$ cat src/rtl/brute_candidate_gen.sv
// Brute-force candidate generator: odometer over a fixed charset, shortest candidates first.
// Latency: first candidate 1 cycle after start; next candidate 1 cycle after each transfer (1/cycle).
// Backpressure: candidate is held stable while cand_valid && !cand_ready; found ends the run at once.
//
// Ports:
//   clk, reset          clock, asynchronous active-high reset
//   start               one-cycle pulse; begins a run from IDLE or DONE (ignored in RUN)
//   found               one-cycle pulse from compare stage; ends the run (RUN only)
//   cand_ready          downstream can accept the presented candidate
//   cand_valid          cand_data/cand_len hold a valid candidate
//   cand_data           candidate bytes, lane 0 in [7:0]; lanes >= cand_len are zero
//   cand_len            candidate length in characters
//   attempt_count       candidates accepted this run
//   busy / done         in RUN / in DONE (done held until next start)
//   done_reason         0 none, 1 found, 2 attempt limit, 3 space exhausted
module brute_candidate_gen #(
  parameter int         MAX_LEN      = 4,
  parameter int         CHARSET_SIZE = 26,
  parameter logic [7:0] CHAR_BASE    = 8'h61,
  parameter int         MAX_ATTEMPTS = 100
) (
  input  logic                 clk,
  input  logic                 reset,
  input  logic                 start,
  input  logic                 found,
  input  logic                 cand_ready,
  output logic                 cand_valid,
  output logic [8*MAX_LEN-1:0] cand_data,
  output logic [2:0]           cand_len,
  output logic [31:0]          attempt_count,
  output logic                 busy,
  output logic                 done,
  output logic [1:0]           done_reason
);

  localparam int DW = (CHARSET_SIZE > 1) ? $clog2(CHARSET_SIZE) : 1;
  localparam logic [DW-1:0]          TOP_DIGIT  = DW'(CHARSET_SIZE - 1);
  localparam logic [8*MAX_LEN-1:0]   FIRST_DATA = (8*MAX_LEN)'(CHAR_BASE);

  typedef enum logic [1:0] {S_IDLE, S_RUN, S_DONE} state_t;

  state_t               state;
  logic [DW-1:0]        digit_q  [MAX_LEN];
  logic [DW-1:0]        digit_nx [MAX_LEN];
  logic                 carry;
  logic                 wrap;
  logic [2:0]           len_nx;
  logic [8*MAX_LEN-1:0] data_nx;
  logic                 xfer;
  logic                 at_limit;
  logic                 is_last;

  // Next candidate: increment the odometer from digit 0, carrying up to the
  // current length. A carry out of the top digit means every digit was at the
  // top symbol, so the digits are already all zero and only the length grows.
  always_comb begin
    carry = 1'b1;
    for (int i = 0; i < MAX_LEN; i++) begin
      digit_nx[i] = digit_q[i];
      if (carry && (3'(i) < cand_len)) begin
        if (digit_q[i] == TOP_DIGIT) begin
          digit_nx[i] = '0;
        end else begin
          digit_nx[i] = digit_q[i] + DW'(1);
          carry       = 1'b0;
        end
      end
    end
    wrap   = carry;
    len_nx = wrap ? (cand_len + 3'd1) : cand_len;
    data_nx = '0;
    for (int i = 0; i < MAX_LEN; i++) begin
      if (3'(i) < len_nx) data_nx[8*i +: 8] = CHAR_BASE + 8'(digit_nx[i]);
    end
  end

  assign xfer     = cand_valid && cand_ready;
  assign at_limit = (attempt_count + 32'd1) == 32'(MAX_ATTEMPTS);
  // Carry out of a full-length candidate: the whole space has been produced.
  assign is_last  = (cand_len == 3'(MAX_LEN)) && wrap;

  always_ff @(posedge clk or posedge reset) begin
    if (reset) begin
      state         <= S_IDLE;
      cand_valid    <= 1'b0;
      cand_data     <= '0;
      cand_len      <= 3'd1;
      attempt_count <= '0;
      busy          <= 1'b0;
      done          <= 1'b0;
      done_reason   <= 2'd0;
      for (int i = 0; i < MAX_LEN; i++) digit_q[i] <= '0;
    end else begin
      case (state)
        S_IDLE, S_DONE: begin
          if (start) begin
            state         <= S_RUN;
            cand_valid    <= 1'b1;
            cand_data     <= FIRST_DATA;
            cand_len      <= 3'd1;
            attempt_count <= '0;
            busy          <= 1'b1;
            done          <= 1'b0;
            done_reason   <= 2'd0;
            for (int i = 0; i < MAX_LEN; i++) digit_q[i] <= '0;
          end
        end
        S_RUN: begin
          if (xfer) attempt_count <= attempt_count + 32'd1;
          if (found) begin
            // A simultaneous transfer is counted above but not advanced.
            state       <= S_DONE;
            cand_valid  <= 1'b0;
            busy        <= 1'b0;
            done        <= 1'b1;
            done_reason <= 2'd1;
          end else if (xfer) begin
            if (at_limit || is_last) begin
              state       <= S_DONE;
              cand_valid  <= 1'b0;
              busy        <= 1'b0;
              done        <= 1'b1;
              done_reason <= at_limit ? 2'd2 : 2'd3;
            end else begin
              cand_data <= data_nx;
              cand_len  <= len_nx;
              for (int i = 0; i < MAX_LEN; i++) digit_q[i] <= digit_nx[i];
            end
          end
        end
        default: state <= S_IDLE;
      endcase
    end
  end

endmodule

$ cat config.mk
export PLATFORM = ihp-sg13g2
export DESIGN_NAME = brute_candidate_gen
export DESIGN_NICKNAME = d
export VERILOG_FILES = /design/src/rtl/brute_candidate_gen.sv
export SDC_FILE = /design/constraint.sdc
export NUM_CORES = 1
export LEC_CHECK = 0
export ABC_AREA = 1
export BUFFER_PORTS_ARGS = -buffer_cell sg13g2_buf_1
export CAP_MARGIN = 40
export CORE_MARGIN = 22
export CORE_UTILIZATION = 30
export CTS_CLUSTER_SIZE = 7
export DETAILED_ROUTE_END_ITERATION = 8
export GPL_ROUTABILITY_DRIVEN = 0
export PLACE_DENSITY = 0.54
export SETUP_SLACK_MARGIN = 0.3
export SKIP_LAST_GASP = 1
export SLEW_MARGIN = 10
export SYNTH_ARGS = -nofsm -noshare
export SYNTH_HDL_FRONTEND = slang
export SYNTH_SLANG_ARGS = --single-unit
$ cat constraint.sdc
create_clock -name clk -period 3.63 [get_ports clk]
set_input_delay 0.5445 -clock clk [delete_from_list [all_inputs] [get_ports clk]]
set_output_delay 0.5445 -clock clk [all_outputs]
set_load 0.05 [all_outputs]
$ cat ihp-sg13g2_excerpts/config.mk
# Some lines of ihp-sg13g2/config.mk
# A value set with ?= is a default, which the design's own settings replace.
export DONT_USE_CELLS += \
sg13g2_lgcp_1 \
sg13g2_sighold \
sg13g2_slgcp_1 \
sg13g2_dfrbp_2
export IO_PLACER_V ?= Metal2
export IO_PLACER_H ?= Metal3
export CORE_MARGIN ?= 17.5
export PLACE_DENSITY ?= 0.65
export MIN_ROUTING_LAYER    ?= Metal2
export MAX_ROUTING_LAYER    ?= Metal5
$ cat ihp-sg13g2_excerpts/tech.lef
# Some lines of ihp-sg13g2/lef/sg13g2_tech.lef
LAYER Metal1
  TYPE ROUTING ;
  DIRECTION HORIZONTAL ;
  PITCH 0.42 ;
  WIDTH 0.16 ;
END Metal1
LAYER Metal2
  TYPE ROUTING ;
  DIRECTION VERTICAL ;
  PITCH 0.48 ;
  WIDTH 0.20 ;
END Metal2
LAYER Metal3
  TYPE ROUTING ;
  DIRECTION HORIZONTAL ;
  PITCH 0.42 ;
  WIDTH 0.20 ;
END Metal3
LAYER Metal4
  TYPE ROUTING ;
  DIRECTION VERTICAL ;
  PITCH 0.48 ;
  WIDTH 0.20 ;
END Metal4
LAYER Metal5
  TYPE ROUTING ;
  DIRECTION HORIZONTAL ;
  PITCH 0.42 ;
  WIDTH 0.20 ;
END Metal5
# Some lines of ihp-sg13g2/lef/sg13g2_stdcell.lef
SITE CoreSite
  CLASS CORE ;
  SIZE 0.48 BY 3.78 ;
END CoreSite
$ cat ihp-sg13g2_excerpts/setRC.tcl
# Some lines of ihp-sg13g2/setRC.tcl
# kohm/um and pF/um, for estimates until the routed wires are extracted.
set_layer_rc -layer Metal2 -resistance 2.53519E-03 -capacitance 1.69121E-04
set_layer_rc -layer Metal3 -resistance 1.54329E-03 -capacitance 1.82832E-04
set_layer_rc -layer Metal4 -resistance 6.31424E-04 -capacitance 1.66454E-04
set_layer_rc -layer Metal5 -resistance 6.84051E-04 -capacitance 8.57431E-05
set_wire_rc -signal -resistance 2.07259E-03 -capacitance 1.73072E-04
set_wire_rc -clock -resistance 2.48603E-03 -capacitance 1.44812E-04
$ cat ihp-sg13g2_excerpts/cells.lib
/* Parts of the Liberty data used for synthesis and timing (excerpt, values as in the source).
   Cells: for some kinds of gate, the type with the most total area after synthesis of the first
   run. It also covers part of the worst setup path after synthesis of the first run. Delay tables
   are given for some arcs of that path. The other tables are samples, cut to their first index
   points. Everything else is left out. */
/* ihp-sg13g2/lib/sg13g2_stdcell_typ_1p20V_25C.lib */
library (sg13g2_stdcell_typ_1p20V_25C) {
  delay_model : table_lookup;
  capacitive_load_unit (1,pf);
  leakage_power_unit : "1pW";
  time_unit : "1ns";
  voltage_unit : "1V";
  input_threshold_pct_fall : 50;
  input_threshold_pct_rise : 50;
  nom_temperature : 25;
  nom_voltage : 1.2;
  output_threshold_pct_fall : 50;
  output_threshold_pct_rise : 50;
  slew_lower_threshold_pct_fall : 20;
  slew_lower_threshold_pct_rise : 20;
  slew_upper_threshold_pct_fall : 80;
  slew_upper_threshold_pct_rise : 80;
  operating_conditions (sg13g2_stdcell_typ_1p20V_25C) {
    process : 1;
    temperature : 25;
    voltage : 1.2;
  }
  power_lut_template (POWER_7x7ds1) {
    variable_1 : input_transition_time;
    variable_2 : total_output_net_capacitance;
  }
  lu_table_template (TIMING_DELAY_7x7ds1) {
    variable_1 : input_net_transition;
    variable_2 : total_output_net_capacitance;
  }
  power_lut_template (passive_POWER_7x1ds1) {
    variable_1 : input_transition_time;
  }
  cell (sg13g2_dfrbpq_1) {
    area : 48.9888;
    cell_leakage_power : 510.516;
    pin (Q) {
      direction : "output";
      function : "IQ";
      timing () {
        related_pin : "CLK";
        timing_sense : non_unate;
        timing_type : rising_edge;
        cell_rise (TIMING_DELAY_7x7ds1) {
          index_1 ("0.0186, 0.0966, 0.174, 0.3294, 0.6408, 1.263, 2.5074");
          index_2 ("0.001, 0.0234, 0.039, 0.0648, 0.108, 0.18, 0.3");
          values ( \
            "0.156312, 0.221556, 0.264872, 0.336742, 0.456284, 0.655461, 0.98727", \
            "0.193883, 0.259702, 0.303134, 0.374646, 0.494267, 0.693571, 1.02603", \
            "0.219552, 0.28525, 0.328671, 0.400172, 0.519756, 0.718981, 1.05283", \
            "0.258003, 0.323679, 0.367198, 0.438686, 0.558207, 0.75734, 1.0894", \
            "0.313349, 0.378983, 0.422406, 0.494019, 0.613563, 0.812697, 1.14462", \
            "0.389671, 0.455303, 0.498808, 0.570266, 0.689911, 0.889149, 1.22102", \
            "0.492522, 0.55849, 0.601935, 0.673454, 0.793027, 0.992345, 1.32417" \
          );
        }
      }
    }
    pin (CLK) {
      direction : "input";
      capacitance : 0.00276968;
      rise_capacitance : 0.00296935;
      fall_capacitance : 0.00253673;
      internal_power () {
        rise_power (passive_POWER_7x1ds1) {
          index_1 ("0.0186, 0.0966, 0.174");
          values ( \
            "0.0110468, 0.0106605, 0.0106869" \
          );
        }
      }
    }
    pin (D) {
      direction : "input";
      capacitance : 0.00141962;
      rise_capacitance : 0.00140953;
      fall_capacitance : 0.00142972;
    }
    pin (RESET_B) {
      direction : "input";
      capacitance : 0.00508666;
      rise_capacitance : 0.00509659;
      fall_capacitance : 0.00507838;
    }
    ff (IQ,IQN) {
      clear : "RESET_B'";
      clocked_on : "CLK";
      next_state : "D";
    }
  }
  cell (sg13g2_nand2_2) {
    area : 10.8864;
    cell_leakage_power : 160.595;
    pin (Y) {
      direction : "output";
      function : "!(A*B)";
      internal_power () {
        related_pin : "B";
        rise_power (POWER_7x7ds1) {
          index_1 ("0.0186, 0.0966");
          index_2 ("0.001, 0.0468, 0.078");
          values ( \
            "0.0038376, 0.00416932, 0.00411242", \
            "0.00355756, 0.00389618, 0.0039378" \
          );
        }
      }
    }
    pin (A) {
      direction : "input";
      capacitance : 0.00559162;
      rise_capacitance : 0.00568422;
      fall_capacitance : 0.00549903;
    }
    pin (B) {
      direction : "input";
      capacitance : 0.00571313;
      rise_capacitance : 0.00595231;
      fall_capacitance : 0.00547395;
    }
  }
  cell (sg13g2_nor2_1) {
    area : 7.2576;
    cell_leakage_power : 82.9235;
    pin (Y) {
      direction : "output";
      function : "!(A+B)";
    }
    pin (A) {
      direction : "input";
      capacitance : 0.00304068;
      rise_capacitance : 0.00301218;
      fall_capacitance : 0.00306918;
    }
    pin (B) {
      direction : "input";
      capacitance : 0.00291906;
      rise_capacitance : 0.00299277;
      fall_capacitance : 0.00284534;
    }
  }
  cell (sg13g2_nor2_2) {
    area : 10.8864;
    pin (Y) {
      direction : "output";
      function : "!(A+B)";
      timing () {
        related_pin : "A";
        timing_sense : negative_unate;
        timing_type : combinational;
        cell_rise (TIMING_DELAY_7x7ds1) {
          index_1 ("0.0186, 0.0966, 0.174, 0.3294, 0.6408, 1.263, 2.5074");
          index_2 ("0.001, 0.0234, 0.039, 0.0648, 0.108, 0.18, 0.3");
          values ( \
            "0.0393946, 0.106203, 0.15156, 0.226241, 0.351065, 0.55913, 0.905332", \
            "0.0627281, 0.136898, 0.183051, 0.258155, 0.383367, 0.591488, 0.938075", \
            "0.0745904, 0.16073, 0.209575, 0.286174, 0.411712, 0.620061, 0.966714", \
            "0.0886413, 0.198483, 0.254663, 0.338018, 0.468399, 0.678387, 1.02547", \
            "0.103554, 0.253653, 0.325128, 0.424193, 0.570256, 0.792368, 1.14477", \
            "0.12346, 0.326083, 0.422011, 0.551189, 0.728166, 0.984079, 1.36435", \
            "0.151259, 0.4223, 0.551574, 0.725507, 0.961217, 1.27751, 1.72753" \
          );
        }
      }
    }
    pin (A) {
      direction : "input";
      capacitance : 0.00580332;
      rise_capacitance : 0.0057576;
      fall_capacitance : 0.00584904;
    }
    pin (B) {
      direction : "input";
      capacitance : 0.00560432;
      rise_capacitance : 0.00575112;
      fall_capacitance : 0.00545751;
    }
  }
}
# Word level (Yosys, flattened, before mapping)
# Index checks and enable logic that the tools add are counted.
# totals
reg_bits	93
elab_cells	116
output_inout_bits	72
in_bits	5
# op_classes
reduce_logical	13
order_cmp	8
mux	60
n_addsub	10
eq_ne	14
# ops
operator	n
two-way mux 32 bit	6
one-hot mux 32 bit (2 select lines)	2
two-way mux 20 bit	4
two-way mux 5 bit	8
one-hot mux 20 bit (2 select lines)	1
adder 32 x 1 -> 32 bit (second input constant)	1
adder 7 x 5 -> 8 bit (first input constant)	4
equality test 32 x 7 -> 1 bit (second input constant)	1
two-way mux 8 bit	4
adder 5 x 1 -> 5 bit (second input constant)	4
equality test 5 bit (second input constant)	4
two-way mux 1 bit	17
two-way mux 2 bit	8
two-way mux 3 bit	5
less-than comparator 1 x 3 -> 1 bit (first input constant)	4
less-than comparator 2 x 3 -> 1 bit (first input constant)	4
!= test 2 bit (second input constant)	4
one-hot mux 2 bit (2 select lines)	2
!= test 3 bit (second input constant)	2
one-hot mux 3 bit (2 select lines)	1
AND reduction 3 bit	2
logical AND 1 bit	5
AND reduction 5 bit	1
one-hot mux 1 bit (2 select lines)	2
9 further kinds	9

# Depth between registers and ports, before layout
# Gate-level depths: netlist of the first run.
# depth
ltp_word	16
ltp_mapped	30
ltp_nobuf	27

# Least setup slack after synthesis of the first run
# OpenSTA, ideal clock, no wires.
# synth_timing
path_type	register to register
start	register attempt_count[3]
end	register cand_len[2]
stages_incl_launch_ff	24
required_time_ns	3.511
setup_time_ns	0.119
path_buffers	3
arrival_ns	2.673
path_slack_ns	0.838
cell_sequence	dfrbpq_1 inv_1 nor3_2 nand4_1 nor3_2 nand4_1 nor3_2 nand4_1 nor3_2 nand4_1 nor3_2 nand2_2 xnor2_1 nand2_1 nor2_2 nand2_2 nand3_1 nand2_2 buf_8 nand2_2 buf_8 buf_16 nand2_2 nand2_2
# synth_via
elab_chain_len	5
# synth_lines
item	line	source
start: declaration	30	output logic [31:0] attempt_count,
start signal: assignment	109	if (xfer) attempt_count <= attempt_count + 32'd1;
adder 32 x 1 -> 32 bit	78	assign at_limit = (attempt_count + 32'd1) == 32'(MAX_ATTEMPTS);
equality test 32 x 7 -> 1 bit	78	
logical OR 1 bit	118	if (at_limit || is_last) begin
!= test 2 bit (no source line)	-	
AND reduction 5 bit (no source line)	-	
end signal: assignment	126	cand_len <= len_nx;
end: declaration	29	output logic [2:0] cand_len,
# Every way passes these cells.
# A chain may end at the register's enable or synchronous reset.

# Worst setup path after layout of the first run
# layout_timing
start	register attempt_count[0]
end	register cand_data[6]
# layout_via
elab_chain_len	5
# layout_lines
item	line	source
adder 32 x 1 -> 32 bit	78	
equality test 32 x 7 -> 1 bit	78	
logical OR 1 bit	118	
!= test 2 bit (no source line)	-	
AND reduction 5 bit (no source line)	-	
end signal: assignment	125	cand_data <= data_nx;
end: declaration	28	output logic [8*MAX_LEN-1:0] cand_data,
# Every way passes these cells.

# Use of the excerpt's cells after synthesis of the first run
# synth_cells_by_type
cell_type	n	area_um2
dfrbpq_1	89	4360.0
nand2_2	106	1154.0
nor2_1	68	493.5
nor2_2	2	21.8
types not in the excerpt (25)	471	4209.3
all cells	736	10238.5

# Slew, load and delay along the worst setup path after synthesis of the first run
# OpenSTA, ideal clock, no wires.
# synth_launch
path_type	register to register
launch_clk_at_ns	0.0000
# synth_path_arcs
cell_type	pins	edge_in_out	in_slew_ns	fanout	output_load_pF	arc_delay_ns
dfrbpq_1	CLK->Q	rise->rise	0.0000	3	0.0559	0.3029
inv_1	A->Y	rise->fall	0.2334	3	0.0147	0.1264
nor3_2	B->Y	fall->rise	0.0915	3	0.0089	0.1235
nand4_1	A->Y	rise->fall	0.1004	3	0.0111	0.1684
nor3_2	C->Y	fall->rise	0.1774	2	0.0080	0.1195
nand4_1	A->Y	rise->fall	0.1088	2	0.0105	0.1659
nor3_2	C->Y	fall->rise	0.1761	2	0.0080	0.1193
nand4_1	A->Y	rise->fall	0.1087	2	0.0082	0.1471
nor3_2	C->Y	fall->rise	0.1543	4	0.0139	0.1435
nand4_1	A->Y	rise->fall	0.1388	3	0.0133	0.2001
nor3_2	C->Y	fall->rise	0.1904	4	0.0174	0.1696
nand2_2	A->Y	rise->fall	0.1637	4	0.0184	0.1131
xnor2_1	B->Y	fall->rise	0.0886	2	0.0065	0.1066
nand2_1	A->Y	rise->fall	0.0926	1	0.0058	0.0759
nor2_2	A->Y	fall->rise	0.0579	1	0.0057	0.0659
nand2_2	A->Y	rise->fall	0.0478	2	0.0057	0.0467
nand3_1	A->Y	fall->rise	0.0349	1	0.0057	0.0448
nand2_2	A->Y	rise->fall	0.0474	1	0.0084	0.0530
buf_8	A->X	fall->fall	0.0559	7	0.0212	0.0880
nand2_2	A->Y	fall->rise	0.0248	1	0.0087	0.0334
buf_8	A->X	rise->rise	0.0407	6	0.0896	0.1014
buf_16	A->X	rise->rise	0.0579	10	0.0568	0.0861
nand2_2	A->Y	rise->fall	0.0297	1	0.0055	0.0409
nand2_2	A->Y	fall->rise	0.0593	1	0.0014	0.0308
# synth_path_end
arrival_ns	2.6729
required_time_ns	3.5113
path_slack_ns	0.8385

==> results of run 1 <==
[power by group through the flow]
stage          Clock, mW  Sequential, mW  Combinational, mW
5_1_grt             1.05            1.48              0.921
3_3_place_gp           0            1.49              0.802
2_1_floorplan          0            1.58              0.637
6_report           0.988            1.48              0.822
3_5_place_dp           0            1.49              0.799
4_1_cts             1.01            1.48              0.803
[cells in the final DEF, fill, tap and decap left out]
cell type and instances:
and2_1 5, a221oi_1 1, inv_1 91, nand3_1 76, buf_4 1, nor2b_1 18, nor2_1 67, o21ai_1 35
buf_16 16, buf_8 2, inv_2 1, nor4_1 3, nand2_2 106, or2_1 1, a22oi_1 3, a21o_1 3
dfrbpq_1 89, nor2b_2 1, a21oi_1 25, nor3_2 10, nand4_1 12, buf_2 9, nand2_1 108, nand2b_1 6
buf_1 129, nand2b_2 1, xnor2_1 24, nor2_2 3, xor2_1 3, nor3_1 16
[cell type report]
cell class	instances	area share [%]
multi-input combinational	527	42.6
sequential	89	37.6
timing repair buffer	140	9.10
clock buffer	17	6.46
inverter	85	4.00
clock inverter	7	0.328
[tightest hold or removal path: stages (launching register included)]
cell and delay, ps:
dfrbpq_1 180, nand2_2 40, nand2_2 30
[routing by layer]
layer | share of wire, % | GRT usage, %
Metal2 | 54 | 12.8
Metal5 | 0 | 0
Metal4 | 0.43 | 0
Metal3 | 45 | 9.13
[timing repair]
action	CTS	global route
resized for setup	0	7
setup endpoints to repair	0	50
setup buffers	0	15
[kinds of logic (layout without fill, tap and decap cells)]
| family | count (synthesis) | after routing | synth area share [%] |
|---|---|---|---|
| flops | 89 | 89 | 42.6 |
| xor+xnor | 27 | 27 | 3.83 |
| simple gates | 433 | 433 | 38.2 |
| buf+inv | 120 | 249 | 9.29 |
| compound gates | 67 | 67 | 6.15 |
[worst paths after layout]
kind,depth (start not counted),slack (ps),from,end
worst max register to register,23,540,attempt_count[0]$_DFFE_PP0P_,cand_data[6]$_DFFE_PP0P_
worst max-delay path,23,540,attempt_count[0]$_DFFE_PP0P_,cand_data[6]$_DFFE_PP0P_
min in group asynchronous,2,590,reset,attempt_count[11]$_DFFE_PP0P_
max in group asynchronous,5,2260,reset,cand_data[24]$_DFFE_PP0P_
worst min register to register,2,280,cand_data[19]$_DFFE_PP0P_,cand_data[19]$_DFFE_PP0P_
worst min-delay path,2,280,cand_data[19]$_DFFE_PP0P_,cand_data[19]$_DFFE_PP0P_
[registers in the layout, indices dropped and copies added, names as in the netlist]
| register | cells |
|---|---|
| attempt_count | 32 |
| busy | 1 |
| cand_data | 28 |
| cand_len | 3 |
| digit_q | 20 |
| done | 1 |
| done_reason | 2 |
| state | 2 |
==> summary.md, run 1 <==
| Metric | Value |
|---|---|
| Congestion Overflow GR | 0 |
| Part of the Yosys area used for sequential elements | 42.6% |
| CTS tree | built |
| Clock Tree Root | buf_8 |
| Share of Yosys cell area claimed by the top area cell type | 42.6% |
| Power per cell area | 283 mW/mm^2 |
| Antenna violations before repair | 0 |
| Clk buf depth | 2 |
| Netlist Area Pre-Place | 0.0102 sq mm |
| CP required | 3810 ps |
| DRC | 0 |
| N_diodes | 0 |
| Routed Metal2 length | 11.1 mm |
| # hold bufs at CTS | 0 |
| Tap Count | 0 |
| Count leader, synth | nand2_1 |
| Slew Limit Fails | 0 |
| Total Die Area | 0.0523 sq mm |
| H-tree depth | 4 |
| Via Count | between 4000 and 5000 |
| Flop pwr share | 44.9% |
| Largest net degree at the start of global routing | 17 |
| Post-layout utilization of the core | 34.7% |
| DR pass1 iterations | 4 |
| CP delay by family, top | simple AND/OR/NAND/NOR gates |
| Die W | about 230 um |
| CP arrival | 3270 ps |
| Post-Synthesis Cells | around 740 |
| Cell taking the most area after synthesis | dfrbpq_1 |
| CP max stage delay | about 230 ps |
| Ratio of cells with drive above 1 in the final layout | 17.3% |
| Final Worst Setup Slack | 537 ps |
| Pins over their fanout limit | 1 |
| Detail Route Metal4 WL | 89 um |
| Multi-input gate area | between 0.004 and 0.005 sq mm |
| Failing checks | fanout limit |
| Crit-path slowest cell | dfrbpq_1 |
| Post-synthesis cell type count | 29 |
| Worst Path Max Fanout | 7 |
| Sw Pwr | 0.976 mW |
| Internal power | 2.31 mW |
| Worst-skew pair later-pin latency | ~300 ps |
| FMAX | 0.323 GHz |
| # IOs | 77 |
| Syn Area/Cell | 13.9 sq um |
| CTS Sinks | 89 |
| Slew @ Worst Pin | 264 ps |
| Skew final | 8.01 ps |
| Outcome | complete, but fails checks |
| Yosys reg bits | 89 |
| Std cell rows | 48 |
| Worst Path Buf+Inv | 4 |
| Reg clk slew, reported paths | around 30 ps |
| Non-filler cells, final | 865 |
| Estimated wirelength of the detail-placed design | roughly 16 mm |
| Metal3 wire length | 9.31 mm |
| Post-Place Cells | roughly 830 |
| Worst Setup End Kind | register |
| Initial DRC Count | 143 |
| DP Worst Slack | 412 ps |
| Clock share of power | between 30% and 40% |
| Via/cell ratio | 5.55 |
| Area growth syn-to-layout | 13.4% |
| Worst Setup Path Type | register to register |
| Layout Nets | around 870 |
| First-pass GRT wire length | 32.4 mm |
| Max Cap Violations | 0 |
| Ys flop type | dfrbpq_1 |
| Final setup violation count | 0 |
| IO Port Bufs | 76 |
| Final hold vios | 0 |
| Design area | 0.0116 sq mm |
| Peak supply drop | around 7.5 mV |
| Startpoint types | register |
| Core area | 0.0334 sq mm |
| Register area | approximately 0.0044 sq mm |
| Die Ht | 229 um |
| CP cell instances | nand2_2 -> nor3_2 -> nand4_1 -> nor3_2 -> nand4_1 -> nor3_2 -> nand4_1 -> nor3_2 -> nand4_1 -> buf_2 -> nor3_2 -> nand2_2 -> nor2_2 -> xnor2_1 -> nor2b_1 -> nand2_2 -> nand3_1 -> nand2_2 -> buf_2 -> buf_1 -> buf_2 -> nand3_1 -> nand2_2 |
| Synth top area cells | dfrbpq_1, nand2_2, nand2_1, nand3_1, nor2_1 |
| Power share of the combinational group | 25.0% |
| Worst hold path class | register to register |
| Routed wire length | 20.5 mm |
| Sw frac | 29.7% |
| YS warnings | 1 |
| Leakage | 1400 nW |
| Relative slew slack | 89.5% |
| WL/cell | between 20 and 25 um |
| Syn Nets | 741 |
| TNS Setup | 0 ps |
| Total power draw | 3.29 mW |
| RSZ-0062 raised after global routing | yes |
| Final min period | ~3100 ps |
| Tcrit/Tclk final | 85.2% |
| Starting Density | 30.6% |
| Layout fillers | 2283 |
| ANT nets after route | 0 |
| CTS buffer count | 17 |
| Placed cell area | around 0.011 sq mm |
| Most frequent cells after synthesis | nand2_1, nand2_2, dfrbpq_1 |
| WHS | around 280 ps |
| Vias in the first global route | 5055 |
| Total GRT Usage | between 5 and 6% |
(Power assumes the default switching activity.)
==> run 2: changes to the inputs <==
--- a/config.mk
+++ b/config.mk
@@ -5,7 +5,6 @@
 export SDC_FILE = /design/constraint.sdc
 export NUM_CORES = 1
 export LEC_CHECK = 0
-export ABC_AREA = 1
 export BUFFER_PORTS_ARGS = -buffer_cell sg13g2_buf_1
 export CAP_MARGIN = 40
 export CORE_MARGIN = 22
==> summary.md, run 2 <==
| Metric | Value |
|---|---|
| Syn Nets | 700 (-5.5%) |
| Pins over their fanout limit | 1 (unchanged) |
| Largest net degree at the start of global routing | 17 (unchanged) |
| Tcrit/Tclk final | 72.5% (-13 points) |
| Area growth syn-to-layout | 10.5% |
| Post-synthesis compound-gate area fraction | 15.5% (+9.4 points) |
| Failing checks | fanout limit |
| Largest family of logic cells by synthesized area | simple AND/OR/NAND/NOR gates |
| Outcome | complete, but fails checks |
| Synth top area cells | dfrbpq_1, o21ai_1, mux2_1, nand2_1, nor2_1 |
| # resized after CTS | 0 (unchanged) |
| Congestion Overflow GR | 0 (unchanged) |
| Design area | 0.0114 sq mm (-1.9%) |
| Total power draw | 3.17 mW (-3.5%) |
| Part of the Yosys area used for sequential elements | 42.3% (-0.28 points) |
| Final setup violation count | 0 (unchanged) |
| Most flops, register | attempt_count |
| Clk buf depth | 2 (unchanged) |
| Vias in the first global route | 5133 (+1.5%) |
| Power per cell area | 279 mW/mm^2 (-1.7%) |
| Layout Nets | 782 (-9.6%) |
| Core area | 0.0335 sq mm (+0.26%) |
| Final hold vios | 0 (unchanged) |
| Worst hold path class | register to register |
| Std cell rows | 48 (unchanged) |
| Die Ht | 229 um (+0.26%) |
| Final min period | 2630 ps (-460 ps) |
| Xor/xnor share of the synthesized area | 1.97% (-1.9 points) |
| Most frequent cells in the layout | buf_1, dfrbpq_1, o21ai_1, nand2_1, nor2_1 |
| Clock Tree Root | buf_8 |
| Placed cell area | 0.0106 sq mm (-0.61%) |
| Startpoint types | register |
| Slew @ Worst Pin | 498 ps (+234 ps) |
| RSZ-0062 raised after global routing | no |
| Syn Area/Cell | 14.8 sq um (+6.6%) |
| Total GRT Usage | 5.88% (+0.49 points) |
| YS warnings | 1 (unchanged) |
| DRC | 0 (unchanged) |
| Yosys reg bits | 89 (unchanged) |
| CP arrival | 2820 ps (-450 ps) |
| IO Port Bufs | 76 (unchanged) |
| FMAX | 0.380 GHz (+17%) |
| Simple-Gate Fraction of Synth Area | 27.4% (-11 points) |
| Worst-skew pair later-pin latency | 300 ps (about the same) |
| ANT nets after route | 0 (unchanged) |
| Crit-path slowest cell | o21ai_1 |
| Estimated wirelength of the detail-placed design | 17.5 mm (+7.1%) |
| # hold bufs at CTS | 0 (unchanged) |
| # IOs | 77 (unchanged) |
| Antenna violations before repair | 0 (unchanged) |
| Worst Setup End Kind | register |
| Count leader, synth | dfrbpq_1 |
| H-tree depth | 4 (unchanged) |
| CP max stage delay | 420 ps (+190 ps) |
| CTS tree | built |
| Initial DRC Count | 274 (+92%) |
| Most frequent cells after synthesis | dfrbpq_1, o21ai_1, nand2_1 |
| WL/cell | 28.8 um (+21%) |
| CP required | 3810 ps (about the same) |
| Total Die Area | 0.0526 sq mm (+0.53%) |
| Relative slew slack | 80.1% (-9.3 points) |
| N_diodes | 0 (unchanged) |
| Slew Limit Fails | 0 (unchanged) |
| Die W | 229 um (+0.26%) |
| Top flop regs | attempt_count: 32 flops, cand_data: 28 flops, digit_q: 20 flops |
| Number of flip-flops in the largest register | 32 (unchanged) |
| CTS Sinks | 89 (unchanged) |
| CP cell instances | nand4_1 -> nor4_2 -> buf_1 -> nand3_1 -> mux2_1 -> nand4_1 -> buf_1 -> and2_1 -> o21ai_1 -> buf_8 -> a21o_1 |
| Max Cap Violations | 0 (unchanged) |
| Commonest non-fill, non-tap cell in the layout | buf_1 |
| Worst Setup Path Type | register to register |
| Layout fillers | 2220 (-2.8%) |
| Reg clk slew, reported paths | 30 ps (about the same) |
| First-pass GRT wire length | 35.0 mm (+8.3%) |
| Tap Count | 0 (unchanged) |
| Netlist Area Pre-Place | 0.0103 sq mm (+0.66%) |
| Ys flop type | dfrbpq_1 |
| Post-Synthesis Cells | 695 (-5.6%) |
| Post-synthesis cell type count | 33 (+14%) |
| Peak supply drop | 3.52 mV (-53%) |
| TNS Setup | 0 ps (unchanged) |
| Routed wire length | 22.5 mm (+9.8%) |
| DR pass1 iterations | 4 (unchanged) |
| Ratio of cells with drive above 1 in the final layout | 3.32% (-14 points) |
| Cell taking the most area after synthesis | dfrbpq_1 |
| Share of Yosys cell area claimed by the top area cell type | 42.3% (-0.28 points) |
| CTS buffer count | 17 (unchanged) |
| Worst Path Max Fanout | 8 (+1) |
| Post-layout utilization of the core | 34.0% (-0.74 points) |
| Post-CTS setup buffers | 0 (unchanged) |
| Skew final | 4.72 ps (-3.29 ps) |
| Via Count | 5086 (+6.0%) |
| Via/cell ratio | 6.50 (+17%) |
| Leakage | 1430 nW (+2.1%) |
| Starting Density | 30.7% (+0.12 points) |
| Mux cell area share after synthesis | 4.58% (+4.6 points) |
## run 2: cell count changes in the layout (fill, tap and decap cells not counted), moves of 11 or more
cell     change
nand2_2    -105
nor2_1      -14
nand4_1     +11
and2_1      +11
a21o_1      +24
inv_1       -54
nor3_1      +13
mux2_1      +26
xnor2_1     -15
o21ai_1     +49
nand3_1     -37
nand2_1     -45
## run 2: layout make-up
type	count	area [sq um]	area share [%]
clock inverter	7	38.1	0.335
inverter	30	163	1.43
timing repair buffer	132	974	8.56
multi-input combinational	507	5100	44.8
sequential	89	4360	38.3
clock buffer	17	749	6.58
## run 2: path summary, 6_finish.rpt
kind                                              startpoint                            end  slack (ps)  cells after the start
worst max register to register  attempt_count[9]$_DFFE_PP0P_       cand_data[8]$_DFFE_PP0P_        1000                     11
min in group asynchronous                              reset  attempt_count[17]$_DFFE_PP0P_         570                      2
worst max-delay path            attempt_count[9]$_DFFE_PP0P_       cand_data[8]$_DFFE_PP0P_        1000                     11
max in group asynchronous                              reset      cand_data[14]$_DFFE_PP0P_        2040                      6
worst min-delay path                cand_data[0]$_DFFE_PP0P_       cand_data[0]$_DFFE_PP0P_         290                      2
worst min register to register      cand_data[0]$_DFFE_PP0P_       cand_data[0]$_DFFE_PP0P_         290                      2
## run 2: critical path: cells and delay by family (launching register included)
| family | cells | cell delay [ps] |
|---|---|---|
| AOI/OAI and AO/OA | 2 | 530 |
| buffers and inverters | 3 | 570 |
| muxes | 1 | 180 |
| DFF | 1 | 260 |
| and+or+nand+nor | 5 | 980 |
## run 2: cell families after synthesis
group                  after synthesis
AO/OA/AOI/OAI                      158
multiplexers                        26
flip-flops                          89
buffers and inverters               99
XOR/XNOR                            14
AND/OR/NAND/NOR                    309
## run 2: metal layers
metal | global-route usage [%] | share of wire [%] | wire length, um
Metal5 | 0 | 0 | 0
Metal4 | 0.0509 | 1.8 | 407
Metal3 | 9.44 | 45 | 10200
Metal2 | 14.6 | 53 | 11900
## run 2: metrics by stage
step                      std cells  hold WS, ps  setup WS [ps]
final                           782          293            997
after global routing            782          317            740
after CTS                       782          298            976
after detailed placement        758          290            984
after global placement          758          285           1050
after floorplan                 695          277           1340
## run 2: power by group
| group | internal [mW] | switching (mW) |
|---|---|---|
| Combinational | 0.210 | 0.470 |
| Sequential | 1.45 | 0.0542 |
| Clock | 0.665 | 0.321 |
| Total | 2.33 | 0.844 |
==> run 3: changes to the inputs <==
--- a/config.mk
+++ b/config.mk
@@ -5,6 +5,7 @@
 export SDC_FILE = /design/constraint.sdc
 export NUM_CORES = 1
 export LEC_CHECK = 0
+export ABC_AREA = 1
 export BUFFER_PORTS_ARGS = -buffer_cell sg13g2_buf_1
 export CAP_MARGIN = 40
 export CORE_MARGIN = 22
@@ -12,7 +13,7 @@
 export CTS_CLUSTER_SIZE = 7
 export DETAILED_ROUTE_END_ITERATION = 8
 export GPL_ROUTABILITY_DRIVEN = 0
-export PLACE_DENSITY = 0.54
+export PLACE_DENSITY = 0.56
 export SETUP_SLACK_MARGIN = 0.3
 export SKIP_LAST_GASP = 1
 export SLEW_MARGIN = 10
==> constraint.sdc (replaced) <==
create_clock -name clk -period 2.4 [get_ports clk]
set_input_delay 0.36 -clock clk [delete_from_list [all_inputs] [get_ports clk]]
set_output_delay 0.36 -clock clk [all_outputs]
set_load 0.05 [all_outputs]
==> summary.md, run 3 (same netlist as run 1, synthesis figures left out) <==
| Metric | Value |
|---|---|
| RSZ-0062 raised after global routing | yes |
| Outcome | complete, but fails checks |
| Peak supply drop | 6.97 mV (+98%) |
| Detail Route Metal4 WL | 290 um (-29%) |
| Number of flip-flops in the largest register | 32 (unchanged) |
| Failing checks | fanout limit, setup timing |
| CP max stage delay | 200 ps (-220 ps) |
| Design area | 0.0132 sq mm (+16%) |
| Max Cap Violations | 0 (unchanged) |
| CTS buffer count | 17 (unchanged) |
| CTS Sinks | 89 (unchanged) |
| Total Die Area | 0.0523 sq mm (-0.53%) |
| Die W | 229 um (-0.26%) |
| IO Port Bufs | 76 (unchanged) |
| Slew @ Worst Pin | 250 ps (-248 ps) |
| Pins over their fanout limit | 1 (unchanged) |
| Final setup violation count | 58 (+58) |
| Top flop regs | attempt_count: 32 flops, cand_data: 28 flops, digit_q: 20 flops |
| Ratio of cells with drive above 1 in the final layout | 19.4% (+16 points) |
| Largest net degree at the start of global routing | 17 (unchanged) |
| Final hold vios | 0 (unchanged) |
| Layout Nets | 1012 (+29%) |
| Non-filler cells, final | 1012 (+29%) |
| Vias in the first global route | 5517 (+7.5%) |
| Routed Metal2 length | 12.1 mm (+2.1%) |
| Routed wire length | 22.3 mm (-0.78%) |
| Estimated wirelength of the detail-placed design | 17.2 mm (-1.7%) |
| Area growth syn-to-layout | 28.7% |
| Reg clk slew, reported paths | 30 ps (about the same) |
| Total power draw | 5.46 mW (+72%) |
| Worst Setup Path Type | register to register |
| Via/cell ratio | 5.33 (-18%) |
| Clock Tree Root | buf_8 |
| Relative slew slack | 90.0% (+9.9 points) |
| CTS tree | built |
| Slew Limit Fails | 0 (unchanged) |
| RR Startpoint | attempt_count[0]$_DFFE_PP0P_ |
| Final min period | 2690 ps (+60.2 ps) |
| Crit-path most repeated cell | buf_1 |
| Initial DRC Count | 224 (-18%) |
| Most flops, register | attempt_count |
| Skew final | 6.89 ps (+2.18 ps) |
| Antenna violations before repair | 0 (unchanged) |
| Placed cell area | 0.0119 sq mm (+12%) |
| Tcrit/Tclk final | 112% (+40 points) |
| Commonest non-fill, non-tap cell in the layout | buf_1 |
| Core area | 0.0334 sq mm (-0.26%) |
| Std cell rows | 48 (unchanged) |
| Hold_sp | cand_data[0]$_DFFE_PP0P_ |
| Post-layout utilization of the core | 39.4% (+5.5 points) |
| Worst hold path class | register to register |
| Most frequent cells in the layout | buf_1, nand2_2, nand2_1, inv_1, dfrbpq_1 |
| Total GRT Usage | 5.77% (-0.11 points) |
| WL/cell | 22.0 um (-23%) |
| ANT nets after route | 0 (unchanged) |
| # hold bufs at CTS | 0 (unchanged) |
| First-pass GRT wire length | 35.0 mm (about the same) |
| Die Ht | 229 um (-0.26%) |
| Clk buf depth | 2 (unchanged) |
| Congestion Overflow GR | 0 (unchanged) |
| Crit-path slowest cell | dfrbpq_2 |
| CP arrival | 2870 ps (+50 ps) |
| FMAX | 0.371 GHz (-2.2%) |
| Worst Setup End Kind | register |
| Worst setup startpoint | attempt_count[0]$_DFFE_PP0P_ |
| Leakage | 1330 nW (-6.8%) |
| Via Count | 5395 (+6.1%) |
| Metal3 wire length | 9.88 mm (-3.1%) |
| Tap Count | 0 (unchanged) |
| Worst Path Max Fanout | 3 (-5) |
| H-tree depth | 4 (unchanged) |
| DRC | 0 (unchanged) |
| Final Worst Setup Slack | -293 ps (-1290 ps) |
| DR pass1 iterations | 4 (unchanged) |
| Power per cell area | 414 mW/mm^2 (+49%) |
| Worst-skew pair later-pin latency | 300 ps (about the same) |
| Starting Density | 30.6% (-0.12 points) |
| N_diodes | 0 (unchanged) |
| CP required | 2570 ps (-1240 ps) |
| Post-Place Cells | 947 (+25%) |
| Startpoint types | register |
| # IOs | 77 (unchanged) |
==> run 3: cell count changes in the layout (fill, tap and decap cells not counted), moves of 24 or more <==
cell,before,now
inv_1,37,88
nand3_1,39,76
nand2_2,1,117
nand2_1,63,97
a21o_1,27,3
o21ai_1,84,35
mux2_1,26,0
buf_1,131,253
==> run 3: worst paths after layout <==
| check | end | slack [ps] | cells after the start |
|---|---|---|---|
| setup / recovery | attempt_count[17]$_DFFE_PP0P_ | -290 | 28 |
| hold / removal | cand_data[0]$_DFFE_PP0P_ | 280 | 2 |
| setup reg to reg | attempt_count[17]$_DFFE_PP0P_ | -290 | 28 |
| hold reg to reg | cand_data[0]$_DFFE_PP0P_ | 280 | 2 |
| max in group asynchronous | cand_data[16]$_DFFE_PP0P_ | 1400 | 5 |
| min in group asynchronous | cand_data[8]$_DFFE_PP0P_ | 330 | 2 |
==> run 3: worst max-delay path, delay by kind of cell, from the launching register on <==
kind | cells | cell delay [ps]
buffers and inverters | 19 | 1320
AND/OR/NAND/NOR | 7 | 870
flip-flops | 1 | 200
XOR/XNOR | 1 | 110
AO/OA/AOI/OAI | 1 | 70
==> run 3: cell type report <==
type	instances	area [sq um]
clock buffer	17	749
clock inverter	7	38.1
fill	2177	20300
inverter	85	474
multi-input combinational	527	5000
sequential	89	4370
timing repair buffer	287	2550
==> run 3: stage by stage <==
| step | worst slack [ps] | TNS, ps | hold WS, ps |
|---|---|---|---|
| after floorplan | -385 | -20500 | 268 |
| final | -293 | -10730 | 283 |
| after CTS | -173 | -8570 | 285 |
| after global routing | -527 | -26380 | 297 |
| after global placement | -166 | -7580 | 274 |
| after detailed placement | -178 | -8020 | 277 |
==> run 3: metal layers <==
layer / share of wire [%] / vias up / global-route usage (%)
Metal1: - / 2964 / -
Metal5: 0 / - / 0
Metal2: 54 / 2371 / 13.9
Metal3: 44 / 60 / 9.61
Metal4: 1.3 / 0 / 0.0340
==> run 3: report_power, final <==
part	switching, mW	internal [mW]	total [mW]
Sequential	0.0542	2.18	2.24
Clock	0.494	1.01	1.50
Combinational	1.03	0.692	1.72
Total	1.58	3.88	5.46
==> run 3: repair_timing <==
action                     4_1_cts  5_1_grt
pin swaps                        3       11
cloned                           0        0
setup endpoints to repair       59       65
setup buffers                   25       16
resized for setup               17       18
